File: src/rtl/quick_rs232_pkg.sv
// quick_rs232 shared types: line-format encodings, FSM states and
// the bit-period helper used by the RX and TX paths.
package quick_rs232_pkg;

  localparam int PAR_NONE = 0;
  localparam int PAR_EVEN = 1;
  localparam int PAR_ODD  = 2;

  localparam int STOP_ONE = 0;
  localparam int STOP_TWO = 1;

  localparam int FC_NONE    = 0;
  localparam int FC_RTS_CTS = 1;

  typedef enum logic [2:0] {
    RX_IDLE,
    RX_START,
    RX_DATA,
    RX_PARITY,
    RX_STOP
  } rx_state_t;

  typedef enum logic [2:0] {
    TX_IDLE,
    TX_START,
    TX_DATA,
    TX_PARITY,
    TX_STOP
  } tx_state_t;

  function automatic int bit_ticks(input int clk_freq, input int baud);
    return clk_freq / baud;
  endfunction

endpackage

File: src/rtl/quick_rs232_fifo.sv
// Receive FIFO: DEPTH x 8, head shown on rdata (0 when empty).
// Ports: push/wdata, pop, rdata, full, empty, free slot count.
module quick_rs232_fifo
  import quick_rs232_pkg::*;
#(
  parameter int DEPTH = 16
) (
  input  logic                     clk,
  input  logic                     rst,
  input  logic                     push,
  input  logic [7:0]               wdata,
  input  logic                     pop,
  output logic [7:0]               rdata,
  output logic                     full,
  output logic                     empty,
  output logic [$clog2(DEPTH):0]   free
);

  localparam int AW = $clog2(DEPTH);

  logic [7:0]    mem [DEPTH];
  logic [AW-1:0] wr_ptr;
  logic [AW-1:0] rd_ptr;
  logic [AW:0]   count;
  logic          do_push;
  logic          do_pop;

  assign do_push = push & ~full;
  assign do_pop  = pop & ~empty;
  assign full    = count == (AW+1)'(DEPTH);
  assign empty   = count == '0;
  assign free    = (AW+1)'(DEPTH) - count;
  assign rdata   = empty ? 8'h00 : mem[rd_ptr];

  always_ff @(posedge clk or negedge rst) begin
    if (!rst) begin
      wr_ptr <= '0;
      rd_ptr <= '0;
      count  <= '0;
    end else begin
      if (do_push) wr_ptr <= wr_ptr + AW'(1);
      if (do_pop)  rd_ptr <= rd_ptr + AW'(1);
      if (do_push && !do_pop)
        count <= count + (AW+1)'(1);
      else if (do_pop && !do_push)
        count <= count - (AW+1)'(1);
    end
  end

  always_ff @(posedge clk) begin
    if (do_push) mem[wr_ptr] <= wdata;
  end

endmodule

File: src/rtl/quick_rs232.sv
// RS-232 UART: synchronized RX into a FIFO, handshaked TX, RTS/CTS.
// Ports: clk, rst (async low), rx/tx, rts/cts, rx_* and tx_* buses.
module quick_rs232
  import quick_rs232_pkg::*;
#(
  parameter int CLK_FREQ                = 50000000,
  parameter int DEFAULT_BYTE_LEN        = 8,
  parameter int DEFAULT_PARITY          = 1,
  parameter int DEFAULT_STOP_BITS       = 0,
  parameter int DEFAULT_BAUD_RATE       = 115200,
  parameter int DEFAULT_RECV_BUFFER_LEN = 16,
  parameter int DEFAULT_FLOW_CONTROL    = 0
) (
  input  logic       clk,
  input  logic       rst,
  input  logic       rx,
  output logic       tx,
  input  logic       rts,
  output logic       cts,
  input  logic       rx_read,
  output logic       rx_err,
  output logic [7:0] rx_data,
  output logic       rx_byte_received,
  input  logic       tx_transaction,
  input  logic [7:0] tx_data,
  input  logic       tx_data_ready,
  output logic       tx_data_copied,
  output logic       tx_busy
);

  localparam int BT   = bit_ticks(CLK_FREQ, DEFAULT_BAUD_RATE);
  localparam int HALF = BT / 2;
  localparam int CW   = $clog2(BT + 1);
  localparam int FW   = $clog2(DEFAULT_RECV_BUFFER_LEN) + 1;

  localparam logic [CW-1:0] BT_END   = CW'(BT - 1);
  localparam logic [CW-1:0] HALF_END = CW'(HALF - 1);
  localparam logic [2:0]    LAST     = 3'(DEFAULT_BYTE_LEN - 1);
  localparam logic [2:0]    STOP_END = 3'(DEFAULT_STOP_BITS);
  localparam logic [7:0]    MASK     = 8'((1 << DEFAULT_BYTE_LEN) - 1);
  localparam logic          PAR_EN   = DEFAULT_PARITY != PAR_NONE;
  localparam logic          PAR_OD   = DEFAULT_PARITY == PAR_ODD;
  localparam logic          FC_ON    = DEFAULT_FLOW_CONTROL == FC_RTS_CTS;

  // RX synchronizer plus one extra stage for edge detection
  logic [1:0] rx_sync;
  logic       rx_s;
  logic       rx_q;

  assign rx_s = rx_sync[1];

  always_ff @(posedge clk or negedge rst) begin
    if (!rst) begin
      rx_sync <= 2'b11;
      rx_q    <= 1'b1;
    end else begin
      rx_sync <= {rx_sync[0], rx};
      rx_q    <= rx_s;
    end
  end

  rx_state_t     rx_st, rx_st_n;
  logic [CW-1:0] rx_cnt, rx_cnt_n;
  logic [2:0]    rx_idx, rx_idx_n;
  logic [7:0]    rx_buf, rx_buf_n;
  logic          rx_par, rx_par_n;
  logic          rx_rcv_n;
  logic          rx_err_n;
  logic          push;
  logic          par_bad;
  logic          ff_full;
  logic          ff_empty;
  logic [FW-1:0] ff_free;

  // rx_buf bits above the byte length stay 0, so the full XOR is safe
  assign par_bad = PAR_EN & (rx_par != (^rx_buf ^ PAR_OD));

  always_comb begin
    rx_st_n  = rx_st;
    rx_cnt_n = rx_cnt;
    rx_idx_n = rx_idx;
    rx_buf_n = rx_buf;
    rx_par_n = rx_par;
    rx_rcv_n = 1'b0;
    rx_err_n = 1'b0;
    push     = 1'b0;
    unique case (rx_st)
      RX_IDLE: begin
        if (rx_q && !rx_s) begin
          rx_st_n  = RX_START;
          rx_cnt_n = '0;
        end
      end
      RX_START: begin
        if (rx_cnt == HALF_END) begin
          rx_cnt_n = '0;
          rx_idx_n = '0;
          rx_buf_n = '0;
          rx_st_n  = rx_s ? RX_IDLE : RX_DATA;
        end else begin
          rx_cnt_n = rx_cnt + CW'(1);
        end
      end
      RX_DATA: begin
        if (rx_cnt == BT_END) begin
          rx_cnt_n         = '0;
          rx_buf_n[rx_idx] = rx_s;
          if (rx_idx == LAST)
            rx_st_n = PAR_EN ? RX_PARITY : RX_STOP;
          else
            rx_idx_n = rx_idx + 3'd1;
        end else begin
          rx_cnt_n = rx_cnt + CW'(1);
        end
      end
      RX_PARITY: begin
        if (rx_cnt == BT_END) begin
          rx_cnt_n = '0;
          rx_par_n = rx_s;
          rx_st_n  = RX_STOP;
        end else begin
          rx_cnt_n = rx_cnt + CW'(1);
        end
      end
      RX_STOP: begin
        if (rx_cnt == BT_END) begin
          rx_cnt_n = '0;
          rx_st_n  = RX_IDLE;
          if (!rx_s || par_bad || ff_full) begin
            rx_err_n = 1'b1;
          end else begin
            push     = 1'b1;
            rx_rcv_n = 1'b1;
          end
        end else begin
          rx_cnt_n = rx_cnt + CW'(1);
        end
      end
      default: rx_st_n = RX_IDLE;
    endcase
  end

  always_ff @(posedge clk or negedge rst) begin
    if (!rst) begin
      rx_st            <= RX_IDLE;
      rx_cnt           <= '0;
      rx_idx           <= '0;
      rx_buf           <= '0;
      rx_par           <= 1'b0;
      rx_byte_received <= 1'b0;
      rx_err           <= 1'b0;
    end else begin
      rx_st            <= rx_st_n;
      rx_cnt           <= rx_cnt_n;
      rx_idx           <= rx_idx_n;
      rx_buf           <= rx_buf_n;
      rx_par           <= rx_par_n;
      rx_byte_received <= rx_rcv_n;
      rx_err           <= rx_err_n;
    end
  end

  quick_rs232_fifo #(
    .DEPTH (DEFAULT_RECV_BUFFER_LEN)
  ) u_fifo (
    .clk   (clk),
    .rst   (rst),
    .push  (push),
    .wdata (rx_buf),
    .pop   (rx_read),
    .rdata (rx_data),
    .full  (ff_full),
    .empty (ff_empty),
    .free  (ff_free)
  );

  // keep one spare slot so a frame already in flight still fits
  always_ff @(posedge clk or negedge rst) begin
    if (!rst)
      cts <= 1'b0;
    else
      cts <= FC_ON ? (ff_free >= FW'(2)) : 1'b1;
  end

  tx_state_t     tx_st, tx_st_n;
  logic [CW-1:0] tx_cnt, tx_cnt_n;
  logic [2:0]    tx_idx, tx_idx_n;
  logic [7:0]    tx_buf, tx_buf_n;
  logic          copied_n;
  logic          tx_bit;
  logic          latch;

  assign latch = tx_transaction & tx_data_ready & (rts | ~FC_ON);

  always_comb begin
    tx_st_n  = tx_st;
    tx_cnt_n = tx_cnt;
    tx_idx_n = tx_idx;
    tx_buf_n = tx_buf;
    copied_n = 1'b0;
    tx_bit   = 1'b1;
    unique case (tx_st)
      TX_IDLE: begin
        if (latch) begin
          tx_buf_n = tx_data & MASK;
          copied_n = 1'b1;
          tx_cnt_n = '0;
          tx_st_n  = TX_START;
        end
      end
      TX_START: begin
        tx_bit = 1'b0;
        if (tx_cnt == BT_END) begin
          tx_cnt_n = '0;
          tx_idx_n = '0;
          tx_st_n  = TX_DATA;
        end else begin
          tx_cnt_n = tx_cnt + CW'(1);
        end
      end
      TX_DATA: begin
        tx_bit = tx_buf[tx_idx];
        if (tx_cnt == BT_END) begin
          tx_cnt_n = '0;
          if (tx_idx == LAST) begin
            tx_idx_n = '0;
            tx_st_n  = PAR_EN ? TX_PARITY : TX_STOP;
          end else begin
            tx_idx_n = tx_idx + 3'd1;
          end
        end else begin
          tx_cnt_n = tx_cnt + CW'(1);
        end
      end
      TX_PARITY: begin
        tx_bit = ^tx_buf ^ PAR_OD;
        if (tx_cnt == BT_END) begin
          tx_cnt_n = '0;
          tx_idx_n = '0;
          tx_st_n  = TX_STOP;
        end else begin
          tx_cnt_n = tx_cnt + CW'(1);
        end
      end
      TX_STOP: begin
        if (tx_cnt == BT_END) begin
          tx_cnt_n = '0;
          if (tx_idx == STOP_END)
            tx_st_n = TX_IDLE;
          else
            tx_idx_n = tx_idx + 3'd1;
        end else begin
          tx_cnt_n = tx_cnt + CW'(1);
        end
      end
      default: tx_st_n = TX_IDLE;
    endcase
  end

  // tx is registered from the current state, so the line trails the
  // state by one cycle and starts just after the copied pulse
  always_ff @(posedge clk or negedge rst) begin
    if (!rst) begin
      tx_st          <= TX_IDLE;
      tx_cnt         <= '0;
      tx_idx         <= '0;
      tx_buf         <= '0;
      tx             <= 1'b1;
      tx_busy        <= 1'b0;
      tx_data_copied <= 1'b0;
    end else begin
      tx_st          <= tx_st_n;
      tx_cnt         <= tx_cnt_n;
      tx_idx         <= tx_idx_n;
      tx_buf         <= tx_buf_n;
      tx             <= tx_bit;
      tx_busy        <= tx_st_n != TX_IDLE;
      tx_data_copied <= copied_n;
    end
  end

endmodule

File: config.mk
export PLATFORM = asap7
export DESIGN_NAME = quick_rs232
export DESIGN_NICKNAME = d
export VERILOG_FILES = /design/src/rtl/quick_rs232_pkg.sv /design/src/rtl/quick_rs232_fifo.sv /design/src/rtl/quick_rs232.sv
export SDC_FILE = /design/constraint.sdc
export NUM_CORES = 1
export LEC_CHECK = 0
export ABC_AREA = 1
export BUFFER_PORTS_ARGS = -buffer_cell BUFx2_ASAP7_75t_R
export CAP_MARGIN = 20
export CORE_UTILIZATION = 30
export CORNER = BC
export DETAILED_ROUTE_END_ITERATION = 8
export PLACE_DENSITY = 0.46
export SLEW_MARGIN = 20
export SYNTH_ARGS = -nofsm -noshare
export SYNTH_HDL_FRONTEND = slang
export SYNTH_HIERARCHICAL = 1
export SYNTH_MINIMUM_KEEP_SIZE = 0
export SYNTH_SLANG_ARGS = --single-unit
File: constraint.sdc
# times in ps, capacitances in fF
create_clock -name clk -period 640 [get_ports clk]
set_input_delay 64 -clock clk [delete_from_list [all_inputs] [get_ports clk]]
set_output_delay 64 -clock clk [all_outputs]
set_load 1 [all_outputs]
After elaboration in Yosys (flattened, before gate mapping)

Memories as Yosys holds them, arrays and structs flattened.
Cells that the tools add are included.

Bits in latches: 0
Bits in registers: 69
Output and inout bits: 14
ROM bits: 0
Bits of input ports: 15
Logic and storage cells: 151
Memories: 1
Bits in writable memories: 128

Memories:

| name       | depth | bits a word | rd ports | clocked after memory_dff | write ports | RTL line               | RTL |
|---|---|---|---|---|---|---|---|
| u_fifo.mem | 16    | 8           | 1        | 0                        | 1           | quick_rs232_fifo.sv:21 | `logic [7:0] mem [DEPTH];` |

Magnitude comparators: 3
Multipliers: 0
Reduce and logical (&&, ||, !) cells: 32
Divide/modulo/power cells: 0
Bitwise gates (word level): 5
Shift operators: 0
Equality and inequality tests: 27
Mux-type cells: 55
Add/subtract/negate cells: 8

Operator list:

| kind                                                                 | count |
|---|---|
| 3-bit two-way mux                                                    | 21 |
| 9-bit two-way mux                                                    | 5 |
| 3-bit one-hot mux with 5 select lines                                | 2 |
| 9-bit one-hot mux with 3 select lines                                | 1 |
| 8-bit two-way mux                                                    | 3 |
| 2-bit != test, second input constant                                 | 11 |
| 9-bit by 1-bit adder with 9-bit output, second input constant        | 2 |
| 9-bit == test, second input constant                                 | 2 |
| 9-bit one-hot mux with 2 select lines                                | 1 |
| 8-bit one-hot mux with 2 select lines                                | 1 |
| 8-bit parity                                                         | 2 |
| 3-bit by 2-bit == test with 1-bit output, second input constant      | 4 |
| 3-bit == test, second input constant                                 | 4 |
| 1-bit two-way mux                                                    | 12 |
| 5-bit two-way mux                                                    | 2 |
| 9-bit by 8-bit == test with 1-bit output, second input constant      | 1 |
| 3-bit zero test                                                      | 3 |
| 3-bit one-hot mux with 3 select lines                                | 1 |
| 3-bit nonzero test                                                   | 3 |
| 4-bit by 1-bit adder with 4-bit output, second input constant        | 2 |
| 8-bit bitwise mux                                                    | 1 |
| 3-bit by 4-bit < comparator with 1-bit output, second input constant | 2 |
| 2-bit AND reduction                                                  | 4 |
| 3-bit by 1-bit adder with 3-bit output, second input constant        | 2 |
| other kinds (26)                                                     | 38 |

Depth between registers and ports, before layout

Gate-level depths: netlist (run 1).

Depth in word-level cells: 12
Gate-level depth with buffers: 16
Depth with buffers taken out: 15

Modules after synthesis

The synthesis (run 1) kept the hierarchy.

By module, submodules not included:

| module           | area each (µm²) | cells each | seq. area each (µm²) | times used |
|---|---|---|---|---|
| quick_rs232_fifo | 100.573         | 758        | 42.253               | 1 |
| quick_rs232      | 54.952          | 396        | 21.228               | 1 |

Least setup slack after synthesis (run 1)

No wires, ideal clock.

Kind: register to register
From: register u_fifo.count[2]
To: memory u_fifo.mem[9][2]
Data arrival time: 299.6 ps
Library setup time: 15.1 ps
Period minus slack after synthesis: 314.7 ps
Path slack: 325.3 ps
Data required time: 624.9 ps
Path buffers: 3
Cell stages (with the launch flop): 17
Cell sequence: DFFASRHQNx1 > NAND2x1 > INVx1 > NAND2x1 > NOR2x1 > NOR2x1 > OAI21x1 > NOR3x1 > INVx1 > AOI21x1 > BUFx6f > AND3x4 > BUFx12f > NAND2x2 > BUFx6f > NAND2x1 > OA21x2

Longest elaborated chain between the ends: 8
Elaborated cells on any way between the ends: 9
Classes of those cells: 1 x eq/ne; 5 x mux; 2 x bitwise; 1 x reduce/logical

Ends and longest elaborated chain:

| element                                 | RTL line               | RTL |
|---|---|---|
| start, declared                         | quick_rs232_fifo.sv:24 | `logic [AW:0] count;` |
| start signal, assigned                  | quick_rs232_fifo.sv:44 | `count <= count + (AW+1)'(1);` |
| start signal, assigned                  | quick_rs232_fifo.sv:46 | `count <= count - (AW+1)'(1);` |
| 5-bit == test                           | quick_rs232_fifo.sv:30 | `assign full = count == (AW+1)'(DEPTH);` |
| named net ff_full                       | quick_rs232.sv:71      | `logic ff_full;` |
| 1-bit logical OR                        | quick_rs232.sv:129     | `if (!rx_s \|\| par_bad \|\| ff_full) begin` |
| 1-bit two-way mux                       | quick_rs232.sv:129     |  |
| 1-bit two-way mux                       | quick_rs232.sv:126     | `if (rx_cnt == BT_END) begin` |
| 1-bit two-way mux                       | quick_rs232.sv:87      | `unique case (rx_st)` |
| named net push                          | quick_rs232.sv:69      | `logic push;` |
| 1-bit bitwise AND                       | quick_rs232_fifo.sv:28 | `assign do_push = push & ~full;` |
| 1-bit two-way mux                       | quick_rs232_fifo.sv:51 | `if (do_push) mem[wr_ptr] <= wdata;` |
| 1-bit two-way mux (not written as such) | quick_rs232_fifo.sv:51 |  |
| end, declared                           | quick_rs232_fifo.sv:21 |  |

The timed path passes the listed nets, and every way through them passes these cells.

Final worst setup path (run 1)

From: register u_fifo.rd_ptr[2]
To: output port rx_data[6]

Longest elaborated chain between the ends: 2

Ends and longest elaborated chain:

| element                | RTL line               | RTL |
|---|---|---|
| start, declared        | quick_rs232_fifo.sv:23 | `logic [AW-1:0] rd_ptr;` |
| start signal, assigned | quick_rs232_fifo.sv:42 | `if (do_pop) rd_ptr <= rd_ptr + AW'(1);` |
| memory read 16 x 8 bit | n/a                    |  |
| 8-bit two-way mux      | quick_rs232_fifo.sv:33 | `assign rdata = empty ? 8'h00 : mem[rd_ptr];` |
| end, declared          | quick_rs232.sv:22      | `output logic [7:0] rx_data,` |

Every way passes these cells.

==> impl_metrics.yaml, run 1 <==
route:
  dr.pass1.iters: 3
  viasPerCell: 6.96
  totalWireLength_um: 3110
  route.top_layer_used: "M5"
  wl_m2_um: 1480
  drt_iter0_drc: 185
  wl_m3_um: 1460
  dr_total_vias: 9631
  route.m4.wl_um: 104
  postRouteAntennaNets: 0
  drcViolationCount: 0
  wl_per_cell_um: 2.24
worst_setup_path:
  r2r_cells: 11
  start_kind: "flip-flop"
  path_max_fanout: 19
  critPathRequiredTime_ps: 576
  path_class: "reg2out"
  path_cells: "INVx1 -> OA211x2 -> AO221x1 -> AOI21x1 -> BUFx2"
  crit_arrival_ps: 393
  cp-startpoint: "u_fifo/rd_ptr[2]$_DFFE_PN0P_"
  worstReg2RegStart: "rx_cnt[0]$_DFFE_PN0P_"
  worst-r2r-setup-slack_ps: 228
  slowest_delay_ps: 99
  cpMaxStageDelayCell: "INVx1"
  worst_setup_path_end_kind: "output pin"
global_routing:
  grt_pass1_vias: 8762
  grt_remaining_overflow: 0
  grt_use_total_pct: 6.34
  grt_pass1_wl_um: 4830
  grt_max_degree: 45
status:
  status: "complete, no violations"
timing:
  clock_skew_ps: 7.15
  worst_pin_slew_ps: 168
  setup_violations: 0
  period_needed_ps: 457
  rsz0062_at_grt: "false"
  fmax_mhz: 2190
  fin_crit_sh_pct: 71.5
  max-slew-margin-rel_pct: 47.6
  setup_slack_ps: 183
  setup_tns_ps: 0
  final_hold_viol_count: 0
  finalMaxSlewViolations: 0
pwr:
  p_sw_w: 0.000627
  power_frac_clock_pct: 33.0
  swShare_pct: 37.8
  leakage_nw: 101
  vdd_ir_drop_max_uv: 2470
  fin_total_pwr_w: 0.00166
  pwr_density_cell_nw_per_um2: 9870
  p_int_w: 0.00103
  seq_power_share_pct: 30.1
  p_comb_share_pct: 36.8
placed_design:
  portBuffers: 27
  place_ws_ps: 227
  post-dp-hpwl_um: 2070
  gp_congestion: 0.523
cells_and_area:
  final_common_cell: "NAND2x1"
  drive_gt1_share_pct: 22.5
  n_antenna_cell: 0
  fin_util_pct: 33.1
  layout_common_cells: "NAND2x1 (168), DFFHQNx1 (128), INVx1 (114)"
  nets: 1222
  area_growth_syn_to_layout_pct: 8.53
clocking:
  numCtsBuffers: 17
  cts_resized: 0
  clk_latency_ps: 64
  htree_levels: 4
  clk_path_buf_depth: 2
  clkTransAtPathRegs_ps: 18
  clk_root_buffer_cell: "BUFx8"
  cts_setup_buffers: 0
  cts_sinks: 197
  cts_tree: "built"
floorplan:
  ios: 29
  initial_core_util_pct: 30.5
  num_rows: 83
  die_h_um: 24.7
  die_w_um: 24.7
  dieArea_sq_um: 611
  core_area_sq_um: 508
flow_run:
  maxCapViolCount: 0
synthesis:
  syn_area_per_cell_sq_um: 0.135
  syn-cell-area_sq_um: 155
  syn_inst: 1148
  yosys_warnings: 33
hold_path:
  holdPathStages: 2
  hold_path.class: "in2reg"
  hp-start: "tx_data[6]"
## what timing repair did
action	CTS	global route
hold endpoints to repair	1	0
hold buffers	1	0
setup endpoints to repair	0	0
## registers in the layout (all words and copies together) (netlist names)
signal / cells
rx_q: 1
u_fifo/rd_ptr: 4
tx_idx: 3
u_fifo/mem: 128
rx_buf: 8
rx_sync: 2
tx_buf: 8
rx_err: 1
rx_par: 1
tx: 1
rx_byte_received: 1
rx_idx: 3
tx_busy: 1
u_fifo/wr_ptr: 4
rx_st: 3
u_fifo/count: 5
rx_cnt: 9
tx_st: 3
tx_cnt: 9
tx_data_copied: 1
cts: 1
## per-stage QoR
stage	cell area [sq um]	instances	hold WS, ps
2_1_floorplan	158	1216	30.8
4_1_cts	168	1384	5.98
5_1_grt	168	1384	7.95
3_3_place_gp	159	1350	31.2
6_report	168	1384	9.03
3_5_place_dp	159	1352	31.3
## final timing paths
check	end
min in group asynchronous	tx_cnt[8]$_DFFE_PN0P_
max in group asynchronous	rx_q$_DFF_PN1_
worst min-delay path	tx_buf[6]$_DFFE_PN0P_
worst max-delay path	rx_data[6]
worst min register to register	rx_sync[1]$_DFF_PN1_
worst max register to register	u_fifo/mem[5][1]$_DFFE_PP_
## power by group through the flow
stage	Sequential [W]	Clock (W)	Combinational, W
after detailed placement	0.000514	0	0.000616
after global placement	0.000514	0	0.000608
after global routing	0.000503	0.000572	0.000644
after CTS	0.000501	0.000557	0.000617
final	0.000500	0.000548	0.000611
after floorplan	0.000479	0	0.000559
## routing by layer
layer	GRT usage [%]	vias to the layer above
M1	-	3802
M2	15.8	5521
M3	12.1	256
M4	1.38	52
M5	1.77	0
M6	0	0
M7	0	-
## critical path: cells and delay by family, from the launching register on
kind | cells | cell delay [ps]
AO/OA/AOI/OAI | 3 | 101
flip-flops | 1 | 97
buffers and inverters | 2 | 116
## cell type report
cell class	count	area (sq um)
fillers	2353	340
multi-input cells	760	79.1
flip-flops and latches	197	63.5
clock buffers	22	6.97
inverters	124	5.69
well taps	166	4.84
tie cells	70	3.06
repair buffers	36	2.92
clock inverters	9	1.92
No activity file was read; power rests on OpenSTA's default activity.
==> run 2, diff against run 1 <==
- PLACE_DENSITY: 0.46 -> 0.47
- clock period: 640 -> 400 ps (I/O delays scaled with it)
==> impl_metrics.yaml, run 2 (synthesized netlist as in run 1, its figures left out) <==
status:
  status: "complete, no violations"
worst_setup_path:
  critPathRequiredTime_ps: 451
  path_class: "reg2reg"
  worst-r2r-setup-slack_ps: 40
  reg2reg_to: "u_fifo/mem[13][7]$_DFFE_PP_"
  path_max_fanout: 16
  crit_arrival_ps: 411
  start_kind: "flip-flop"
  worst_setup_path_end_kind: "flip-flop"
  r2r_cells: 11
  cp-startpoint: "rx_cnt[0]$_DFFE_PN0P_"
  worstReg2RegStart: "rx_cnt[0]$_DFFE_PN0P_"
floorplan:
  core_area_sq_um: 508
  initial_core_util_pct: 30.5
  die_w_um: 24.7
  ios: 29
  dieArea_sq_um: 611
  num_rows: 83
  die_h_um: 24.7
timing:
  fin_crit_sh_pct: 90.0
  setup_violations: 0
  worst_pin_slew_ps: 156
  clock_skew_ps: 7.18
  holdWs_ps: 5.85
  fmax_mhz: 2780
  finalMaxSlewViolations: 0
  max-slew-margin-rel_pct: 51.3
  setup_tns_ps: 0
  period_needed_ps: 360
  rsz0062_at_grt: "false"
  final_hold_viol_count: 0
route:
  dr.pass1.iters: 6
  viasPerCell: 6.82
  wl_per_cell_um: 2.21
  dr_total_vias: 9630
  drcViolationCount: 0
  drt_iter0_drc: 187
  totalWireLength_um: 3120
  postRouteAntennaNets: 0
clocking:
  clk_root_buffer_cell: "BUFx8"
  clk_latency_ps: 65
  cts_sinks: 197
  clk_path_buf_depth: 2
  numCtsBuffers: 17
  cts_resized: 0
  clkTransAtPathRegs_ps: 12
  htree_levels: 4
  cts_tree: "built"
global_routing:
  grt_pass1_wl_um: 4840
  grt_pass1_vias: 8844
  grt_remaining_overflow: 0
  grt_max_degree: 41
  grt_use_total_pct: 6.39
flow_run:
  maxCapViolCount: 0
cells_and_area:
  fin_util_pct: 33.3
  final_common_cell: "NAND2x1"
  regMostFlops: "u_fifo/mem"
  largest_register_ff_count: 128
  layout_common_cells: "NAND2x1 (168), DFFHQNx1 (128), INVx1 (114)"
  drive_gt1_share_pct: 24.3
  n_antenna_cell: 0
  area_growth_syn_to_layout_pct: 9.37
  nets: 1250
  largest_registers: "u_fifo/mem x128, rx_cnt x9, tx_cnt x9"
pwr:
  pwr_density_cell_nw_per_um2: 15300
  vdd_ir_drop_max_uv: 3920
  leakage_nw: 102
placed_design:
  post-dp-hpwl_um: 1990
  portBuffers: 27
  gp_congestion: 0.520
hold_path:
  hold_path.class: "in2async"
run 2: worst max-delay path, stage by stage (launching register included):
cell	delay, ps
DFFASRHQNx1	54
INVx1	17
AND3x1	34
INVx1	15
OR4x1	36
NOR3x1	20
INVx1	11
AOI21x1	32
AND3x4	38
NAND2x1	41
NAND2x1	19
OA21x2	18
run 2: timing repair:
| action | CTS | global route |
|---|---|---|
| setup buffers | 0 | 0 |
| setup endpoints to repair | 0 | 0 |
| hold buffers | 20 | 0 |
| hold endpoints to repair | 34 | 0 |
run 2: final cells by class:
class | instances | area, sq um
clock buffers | 20 | 6.09
tie cells | 70 | 3.06
clock inverters | 12 | 2.04
inverters | 124 | 5.69
flip-flops and latches | 197 | 63.5
repair buffers | 64 | 4.97
well taps | 166 | 4.84
fillers | 2399 | 339
multi-input cells | 760 | 79.1
run 2: stage by stage:
step / worst slack [ps] / power (W) / area [sq um] / std cells
finish: 40.1 / 0.00259 / 169 / 1413
global route: 22.8 / 0.00269 / 169 / 1413
CTS: 39.3 / 0.00262 / 169 / 1413
detailed placement: 43.8 / 0.00180 / 160 / 1361
global placement: 46.3 / 0.00180 / 160 / 1361
floorplan: 87.3 / 0.00166 / 158 / 1216
run 2: per-layer routing:
metal / wire length, um / part of all wire (%) / vias up / global-route usage [%]
M1: - / - / 3859 / -
M2: 1450 / 46 / 5497 / 15.6
M3: 1510 / 48 / 224 / 12.3
M4: 97 / 3.1 / 50 / 1.42
M5: 66 / 2.1 / 0 / 1.91
M6: 0 / 0 / 0 / 0
M7: 0 / 0 / - / 0
run 2: worst max path at each step:
stage | endpoint | slack (ps) | depth (start not counted)
6_report | u_fifo/mem[13][7]$_DFFE_PP_ | 40 | 11
4_1_cts | u_fifo/mem[13][7]$_DFFE_PP_ | 39 | 13
2_1_floorplan | u_fifo/mem[9][2]$_DFFE_PP_ | 87 | 14
3_3_place_gp | u_fifo/mem[2][2]$_DFFE_PP_ | 46 | 13
3_5_place_dp | u_fifo/mem[2][2]$_DFFE_PP_ | 44 | 13
5_1_grt | u_fifo/mem[13][0]$_DFFE_PP_ | 23 | 13
run 2: where the power goes:
group / total (W) / switching (W) / internal, W
sequential: 0.000779 / 0.0000592 / 0.000720
clock: 0.000816 / 0.000352 / 0.000464
combinational: 0.000993 / 0.000593 / 0.000400
total: 0.00259 / 0.00100 / 0.00158
